$ cat src/rtl/regfile_pkg.sv
// Shared constants and types for the register-file write-port scoreboard.
package regfile_pkg;

  localparam int NUM_REGS = 32;
  localparam int ADDR_W   = 5;
  localparam int DATA_W   = 64;

  // Which producer owns the register-file write port this cycle.
  typedef enum logic [1:0] {
    WB_NONE = 2'd0,
    WB_ALU  = 2'd1,
    WB_MEM  = 2'd2
  } wb_src_e;

endpackage

$ cat src/rtl/wb_arbiter.sv
// Two-input writeback arbiter: loads (mem) win by default, but the ALU is
// forced through after STARVE_MAX consecutive losses.
module wb_arbiter
  import regfile_pkg::*;
#(
  parameter int STARVE_MAX = 4
) (
  input  logic    clk,
  input  logic    reset,
  input  logic    alu_valid,
  input  logic    mem_valid,
  output logic    alu_ready,
  output logic    mem_ready,
  output wb_src_e wb_src
);

  localparam int CNT_W = (STARVE_MAX < 1) ? 1 : $clog2(STARVE_MAX + 1);
  localparam logic [CNT_W-1:0] STARVE_LIM = CNT_W'(STARVE_MAX);

  logic [CNT_W-1:0] starve_q;
  logic [CNT_W-1:0] starve_d;
  logic             starved;

  // Grants depend only on the requests and the starvation count.
  always_comb begin
    starved   = (starve_q == STARVE_LIM);
    mem_ready = !(alu_valid && starved);
    alu_ready = !mem_valid || starved;

    if (mem_valid && mem_ready) begin
      wb_src = WB_MEM;
    end else if (alu_valid && alu_ready) begin
      wb_src = WB_ALU;
    end else begin
      wb_src = WB_NONE;
    end

    // Count only cycles where the ALU asked and lost; any win or idle resets it.
    if (!alu_valid || alu_ready) begin
      starve_d = '0;
    end else if (!starved) begin
      starve_d = starve_q + CNT_W'(1);
    end else begin
      starve_d = starve_q;
    end
  end

  // Starvation counter register.
  always_ff @(posedge clk or negedge reset) begin
    if (!reset) begin
      starve_q <= '0;
    end else begin
      starve_q <= starve_d;
    end
  end

endmodule

$ cat src/rtl/regfile_scoreboard.sv
// Register-file write-port controller and pending-write scoreboard.
// Stalls issue on RAW/WAW hazards and registers the single write port.
module regfile_scoreboard
  import regfile_pkg::*;
#(
  parameter int NUM_REGS   = regfile_pkg::NUM_REGS,
  parameter int ADDR_W     = regfile_pkg::ADDR_W,
  parameter int DATA_W     = regfile_pkg::DATA_W,
  parameter int STARVE_MAX = 4
) (
  input  logic                clk,
  input  logic                reset,
  input  logic                iss_valid,
  input  logic [ADDR_W-1:0]   iss_rs1,
  input  logic [ADDR_W-1:0]   iss_rs2,
  input  logic [ADDR_W-1:0]   iss_rd,
  input  logic                iss_wen,
  output logic                iss_ready,
  input  logic                alu_valid,
  input  logic [ADDR_W-1:0]   alu_rd,
  input  logic [DATA_W-1:0]   alu_data,
  output logic                alu_ready,
  input  logic                mem_valid,
  input  logic [ADDR_W-1:0]   mem_rd,
  input  logic [DATA_W-1:0]   mem_data,
  output logic                mem_ready,
  output logic                regWrite,
  output logic [ADDR_W-1:0]   rd,
  output logic [DATA_W-1:0]   writeData,
  output logic [NUM_REGS-1:0] busy_vec,
  output logic                wb_err
);

  logic [NUM_REGS-1:0] busy_q, busy_d;
  logic                reg_write_q, reg_write_d;
  logic [ADDR_W-1:0]   rd_q, rd_d;
  logic [DATA_W-1:0]   write_data_q, write_data_d;
  logic                wb_err_q, wb_err_d;

  wb_src_e             wb_src;
  logic                wb_acc;
  logic [ADDR_W-1:0]   wb_rd;
  logic [DATA_W-1:0]   wb_data;
  logic                iss_set;

  wb_arbiter #(
    .STARVE_MAX (STARVE_MAX)
  ) u_wb_arbiter (
    .clk       (clk),
    .reset     (reset),
    .alu_valid (alu_valid),
    .mem_valid (mem_valid),
    .alu_ready (alu_ready),
    .mem_ready (mem_ready),
    .wb_src    (wb_src)
  );

  // Hazard check uses registered busy bits only; bit 0 is never set.
  always_comb begin
    iss_ready = !(busy_q[iss_rs1] || busy_q[iss_rs2] || (iss_wen && busy_q[iss_rd]));
    iss_set   = iss_valid && iss_ready && iss_wen && (iss_rd != '0);
  end

  // Select the granted writeback and compute next write-port and scoreboard state.
  always_comb begin
    wb_acc  = (wb_src != WB_NONE);
    wb_rd   = (wb_src == WB_MEM) ? mem_rd   : alu_rd;
    wb_data = (wb_src == WB_MEM) ? mem_data : alu_data;

    reg_write_d  = wb_acc && (wb_rd != '0);
    rd_d         = wb_acc ? wb_rd   : rd_q;
    write_data_d = wb_acc ? wb_data : write_data_q;

    // A write to a register nobody is waiting on means the pipeline lost track.
    wb_err_d = wb_err_q || (wb_acc && (wb_rd != '0) && !busy_q[wb_rd]);

    // Clear lands with the register-file write; a same-edge new issue re-sets it.
    busy_d = busy_q;
    if (reg_write_q) begin
      busy_d[rd_q] = 1'b0;
    end
    if (iss_set) begin
      busy_d[iss_rd] = 1'b1;
    end
    busy_d[0] = 1'b0;
  end

  // Write-port and scoreboard registers; reset drops any in-flight write.
  always_ff @(posedge clk or negedge reset) begin
    if (!reset) begin
      busy_q       <= '0;
      reg_write_q  <= 1'b0;
      rd_q         <= '0;
      write_data_q <= '0;
      wb_err_q     <= 1'b0;
    end else begin
      busy_q       <= busy_d;
      reg_write_q  <= reg_write_d;
      rd_q         <= rd_d;
      write_data_q <= write_data_d;
      wb_err_q     <= wb_err_d;
    end
  end

  assign regWrite  = reg_write_q;
  assign rd        = rd_q;
  assign writeData = write_data_q;
  assign busy_vec  = busy_q;
  assign wb_err    = wb_err_q;

endmodule

$ cat config.mk
export PLATFORM = asap7
export DESIGN_NAME = regfile_scoreboard
export DESIGN_NICKNAME = d
export VERILOG_FILES = /design/src/rtl/regfile_pkg.sv /design/src/rtl/wb_arbiter.sv /design/src/rtl/regfile_scoreboard.sv
export SDC_FILE = /design/constraint.sdc
export NUM_CORES = 1
export LEC_CHECK = 0
export ABC_AREA = 1
export ABC_CLOCK_PERIOD_IN_PS = 390
export BUFFER_PORTS_ARGS = -buffer_cell BUFx2_ASAP7_75t_R
export CAP_MARGIN = 20
export CORE_MARGIN = 2.5
export CORE_UTILIZATION = 50
export CORNER = BC
export DETAILED_ROUTE_END_ITERATION = 8
export GPL_TIMING_DRIVEN = 1
export PLACE_DENSITY = 0.79
export REMOVE_ABC_BUFFERS = 1
export SYNTH_ARGS = -nofsm -noshare
export SYNTH_HDL_FRONTEND = slang
export SYNTH_HIERARCHICAL = 1
export SYNTH_MINIMUM_KEEP_SIZE = 0
export SYNTH_SLANG_ARGS = --single-unit
$ cat constraint.sdc
# times in ps, capacitances in fF
create_clock -name clk -period 390 [get_ports clk]
set_clock_uncertainty 20 [all_clocks]
set_input_delay 78 -clock clk [delete_from_list [all_inputs] [get_ports clk]]
set_output_delay 78 -clock clk [all_outputs]
set_load 2 [all_outputs]
# ---- Yosys cells after proc, flatten, opt, wreduce, memory -nomap -nowiden
# Cells that the tools add are included.
dict set report word_totals {
  wordCells 64
  reg_bits 105
}
dict set report classes {
  muxes 20
  n_reduce_logical 24
  n_eq_ne 3
  addsub 1
  n_bitwise 3
  magnitude_cmp 7
}
# cell n
set ops {}
lappend ops {{32-bit two-way mux} 2}
lappend ops {{64-bit two-way mux} 1}
lappend ops {{32-bit bitwise AND} 1}
lappend ops {{32-bit NOT} 1}
lappend ops {{32-bit bitwise OR} 1}
lappend ops {{5-bit by 6-bit < comparator with 1-bit output (second input constant)} 5}
lappend ops {{1-bit binary-select mux with 5-bit select} 4}
lappend ops {{1-bit logical AND} 11}
lappend ops {{1-bit demux with 5-bit select} 2}
lappend ops {{5-bit by 1-bit greater-or-equal comparator with 1-bit output (second input constant)} 2}
lappend ops {{5-bit nonzero test} 2}
lappend ops {{1-bit two-way mux} 7}
lappend ops {{3-bit two-way mux} 2}
lappend ops {{1-bit logical NOT} 5}
lappend ops {{1-bit logical OR} 5}
lappend ops {{5-bit two-way mux} 1}
lappend ops {{3-bit by 1-bit adder with 3-bit output (second input constant)} 1}
lappend ops {{3-bit equality test (second input constant)} 1}
lappend ops {{2-bit equality test (second input constant)} 1}
lappend ops {{2-bit two-way mux} 1}
lappend ops {{2-bit != test (second input constant)} 1}
lappend ops {{2-bit nonzero test} 1}

# ---- Depth between registers and ports, before layout
dict set report logic_depth {
  depth_word 12
  mapped_depth 15
  depth_no_buf 15
}

# ---- Modules after synthesis
# Netlist, hierarchy kept.
# mod cells_each instances area_each_um2
set modules_own_cells {}
lappend modules_own_cells {regfile_scoreboard 797 1 102.468}
lappend modules_own_cells {wb_arbiter 18 1 2.901}

# ---- Least setup slack after synthesis
# No wires, ideal clock.
dict set report synth_timing {
  path_type {input to output}
  start {in iss_rs1[1]}
  end {out iss_ready}
  required_ps 292.0
  stages 10
  t_arrival_ps 207.2
  slack_ps 84.8
  path_buffers 1
  cell_sequence {BUFx3 -> INVx4 -> AO21x1 -> AOI21x1 -> NOR2x1 -> NOR2x1 -> NOR2x1 -> NOR2x1 -> NOR2x2 -> AND2x2}
}
dict set report synth_via {
  elab_chain_cells 5
}
# item line
set synth_lines {}
lappend synth_lines {{start: declaration} regfile_scoreboard.sv:14} ;# input logic [ADDR_W-1:0] iss_rs1,
lappend synth_lines {{1-bit binary-select mux with 5-bit select} regfile_scoreboard.sv:60} ;# iss_ready = !(busy_q[iss_rs1] || busy_q[iss_rs2] || (iss_wen && busy_q[iss_rd]));
lappend synth_lines {{1-bit two-way mux (implied by the code)} regfile_scoreboard.sv:60}
lappend synth_lines {{1-bit logical OR (2 in series)} regfile_scoreboard.sv:60}
lappend synth_lines {{1-bit logical NOT} regfile_scoreboard.sv:60}
lappend synth_lines {{end: declaration} regfile_scoreboard.sv:18} ;# output logic iss_ready,
# Every way passes these cells. The select of a mux whose other input is x is not followed.

# ---- Worst setup path in the final report
dict set report layout_timing {
  start {in iss_rs1[0]}
  end {out iss_ready}
}
# The elaborated chain is that of the path after synthesis.

==> run_results.csv <==
group,metric,value,unit
clock_tree,clk_latency,50,ps
clock_tree,cts_buffers,9,
detailed_routing,drc_errors,0,
place,portBuffers,263,
hold_path,hp-start,"alu_data[60]",
power_and_ir_drop,p_leak,58.9,nW
critical_path,reg2reg_from,"u_wb_arbiter/starve_q[0]",
place,dp.cells,1257,
detailed_routing,routedWlPerCell,2.63,um
floorplan,start_util,0.509,
critical_path,crit_top_cell,"NOR2x1",
detailed_routing,drtAntennaViolNets,0,
synth,ys_types,33,
critical_path,reg2reg_slack,49,ps
place,pre_cts_ws,36.1,ps
critical_path,cp.required,292,ps
clock_tree,cts_sinks,105,
floorplan,ios,265,
cells_and_area,drive_gt1_frac,0.284,
place,dp_hpwl,2720,um
power_and_ir_drop,powerDensity,12200,nW/um^2
sta,fin_crit,357,ps
synth,async_flop_share,1.00,
cells_and_area,fin_util,0.631,
cells_and_area,nets,1321,
cells_and_area,area_growth_syn_to_layout,23.9,%
sta,timing.final.crit_share,0.915,
place,gp_congestion,0.592,
clock_tree,cts_setup_buffers,0,
critical_path,cp-end-kind,"primary output",
critical_path,slowest_delay,30,ps
sta,setup_ws,33.0,ps
synth,syn-cell-area,105,um^2
floorplan,die_w,19.5,um
grt,grt_pass1_vias,8290,
sta,worst_pin_slew,185,ps
run,drv_cap,0,
sta,slew-limit-headroom,0.421,
grt,grt_usage,0.103,
sta,setup_viol,0,
synth,ys_seq_area_frac,0.378,
grt,grt_max_degree,73,
floorplan,num_rows,53,
floorplan,core,207,um^2
detailed_routing,via_per_inst,7.06,
floorplan,fp.dieArea,381,um^2
synth,synthTopCellsByArea,"DFFASRHQNx1, AO21x1, NAND2x1, OAI21x1, AO22x1",
synth,avgSynthCellArea,0.129,um^2
synth,synth_area_leader_cell,"DFFASRHQNx1",
status,status,"finished, final reports clean",
hold_path,holdPathStages,2,
sta,rsz0062_at_grt,"no",
detailed_routing,drt_wl_total,3350,um
hold_path,hold_class,"primary input to flip-flop",
sta,hold_viol_final,0,
clock_tree,clk_pin_slew_worst_paths,24,ps
synth,synth-main-ff-cell,"DFFASRHQNx1",
critical_path,worstPathArrival,259,ps
clock_tree,htree_num_levels,3,
sta,max_freq,2800,MHz
clock_tree,cts-hold-fix-buffers,0,
critical_path,cp-start-kind,"primary input",
critical_path,r2r_cells,14,
sta,slew_violations,0,
detailed_routing,vias,8992,
synth,ys_seq_elements,105,
synth,synth_top_area_frac,0.378,
cells_and_area,final-instance-count-excl-fill,1273,
critical_path,rr_endpoint,"wb_err",
sta,fin_tns_setup,0,ps
clock_tree,cts_tree,"built",
clock_tree,cts-root-buf,"BUFx4",
critical_path,crit_path_max_fanout,17,
detailed_routing,drt_iter0_drc,226,
clock_tree,post_cts_resized,0,
critical_path,crit_slowest_cell,"BUFx2",
floorplan,dieHeight,19.5,um
grt,grt_pass1_wl,4910,um
cells_and_area,n_antenna_cell,0,
synth,syn-instance-count,815,
critical_path,crit_chain,"BUFx2 -> BUFx3 -> AOI21x1 -> OAI21x1 -> INVx1 -> OAI21x1 -> NOR2x1 -> NOR2x1 -> NOR2x1 -> NOR2x2 -> AND2x2 -> BUFx2",
hold_path,hold_path_end,"writeData[60]",
synth,yosys_warnings,33,
detailed_routing,dr.pass1.iters,6,
critical_path,criticalPathCategory,"primary input to primary output",
grt,overflow,0,
clock_tree,clk_path_buf_depth,2,
power_and_ir_drop,vdd_ir_drop_max,3.86,mV
-- kinds of logic (layout without fill, tap and decap cells) --
kind of cell	count (synthesis)	after routing	share of synthesized area
flops	105	105	0.378
xor+xnor	2	2	0.00304
simple gates	216	216	0.193
buf+inv	174	423	0.0987
compound gates	315	315	0.327
other cells	3	106	0.00125
-- report_power, final --
group	switching [mW]	leakage, nW	internal, mW
Clock	0.143	1.45	0.0987
Sequential	0.106	12.2	0.466
Combinational	0.464	45.3	0.314
-- synthesized netlist by cell type, types with 2 or more instances --
master and n:
AND3x1 20, AO21x1 119, OA21x2 4, BUFx3 3
INVx2 8, NOR2x1 48, NAND2x1 114, NOR3x1 2
BUFx12f 4, OAI21x1 85, AO22x1 64, AND2x2 16
DFFASRHQNx1 105, BUFx2 25, NAND3x1 6, INVx1 123
BUFx4f 2, NOR2x2 2, BUFx6f 7, NAND2x2 4
AOI21x1 38, AOI211x1 4, TIEHIx1 2
-- worst max-delay path: cells and delay by family --
| family | cells | cell delay, ps |
|---|---|---|
| AND/OR/NAND/NOR | 5 | 63 |
| buffers and inverters | 4 | 82 |
| AO/OA/AOI/OAI | 3 | 29 |
-- layer usage --
metal	part of all wire	global-route usage	routed length [um]
M7	0	0	0
M2	0.30	0.198	1010
M5	0.075	0.0509	250
M4	0.22	0.0939	725
M3	0.41	0.172	1360
M6	0	0	0
-- registers in the layout, indices dropped and copies added (netlist names) --
| register | flops |
|---|---|
| rd | 5 |
| busy_vec | 31 |
| u_wb_arbiter/starve_q | 3 |
| writeData | 64 |
| wb_err | 1 |
| regWrite | 1 |
-- cell usage in the layout (no fill, tap or decap), types with 2 or more instances in the layout --
cell type    instances
TIEHIx1            105
INVx1              123
BUFx3               10
BUFx12               2
NAND2x2              4
AOI21x1             38
NAND3x1              6
AND3x1              20
NOR2x2               2
OAI21x1             85
BUFx4                9
NAND2x1            114
AO22x1              64
NOR2x1              48
BUFx2              263
INVx2                8
AOI211x1             4
OA21x2               4
INVx3                4
NOR3x1               2
AND2x2              16
AO21x1             119
INVx5                2
DFFASRHQNx1        105
-- layout make-up --
type                    instances  area (um^2)
clock buffers                  11         1.39
clock inverters                 5        0.423
fillers                      1189         76.5
inverters                     133         6.01
multi-input cells             533         55.0
flip-flops and latches        105         39.8
well taps                     106         3.09
tie cells                     106         4.64
repair buffers                274         20.2
-- metrics by stage --
| step | hold WS (ps) | instance area (um^2) | total power [mW] |
|---|---|---|---|
| after floorplan | 15.8 | 105 | 1.09 |
| after global placement | 17.6 | 129 | 1.35 |
| after detailed placement | 17.4 | 129 | 1.36 |
| after CTS | 14.8 | 131 | 1.59 |
| after global routing | 12.1 | 131 | 1.64 |
| final | 16.0 | 131 | 1.59 |
-- worst max path at each step --
stage | end | from | cells after the start | slack, ps
6_report | iss_ready | iss_rs1[0] | 12 | 33
4_1_cts | iss_ready | iss_rs1[0] | 12 | 36
3_3_place_gp | iss_ready | iss_rs1[0] | 12 | 37
2_1_floorplan | wb_err | u_wb_arbiter/starve_q[0] | 13 | -38
3_5_place_dp | iss_ready | iss_rs1[0] | 12 | 36
5_1_grt | iss_ready | iss_rs1[0] | 12 | 24
(Power assumes the default switching activity.)
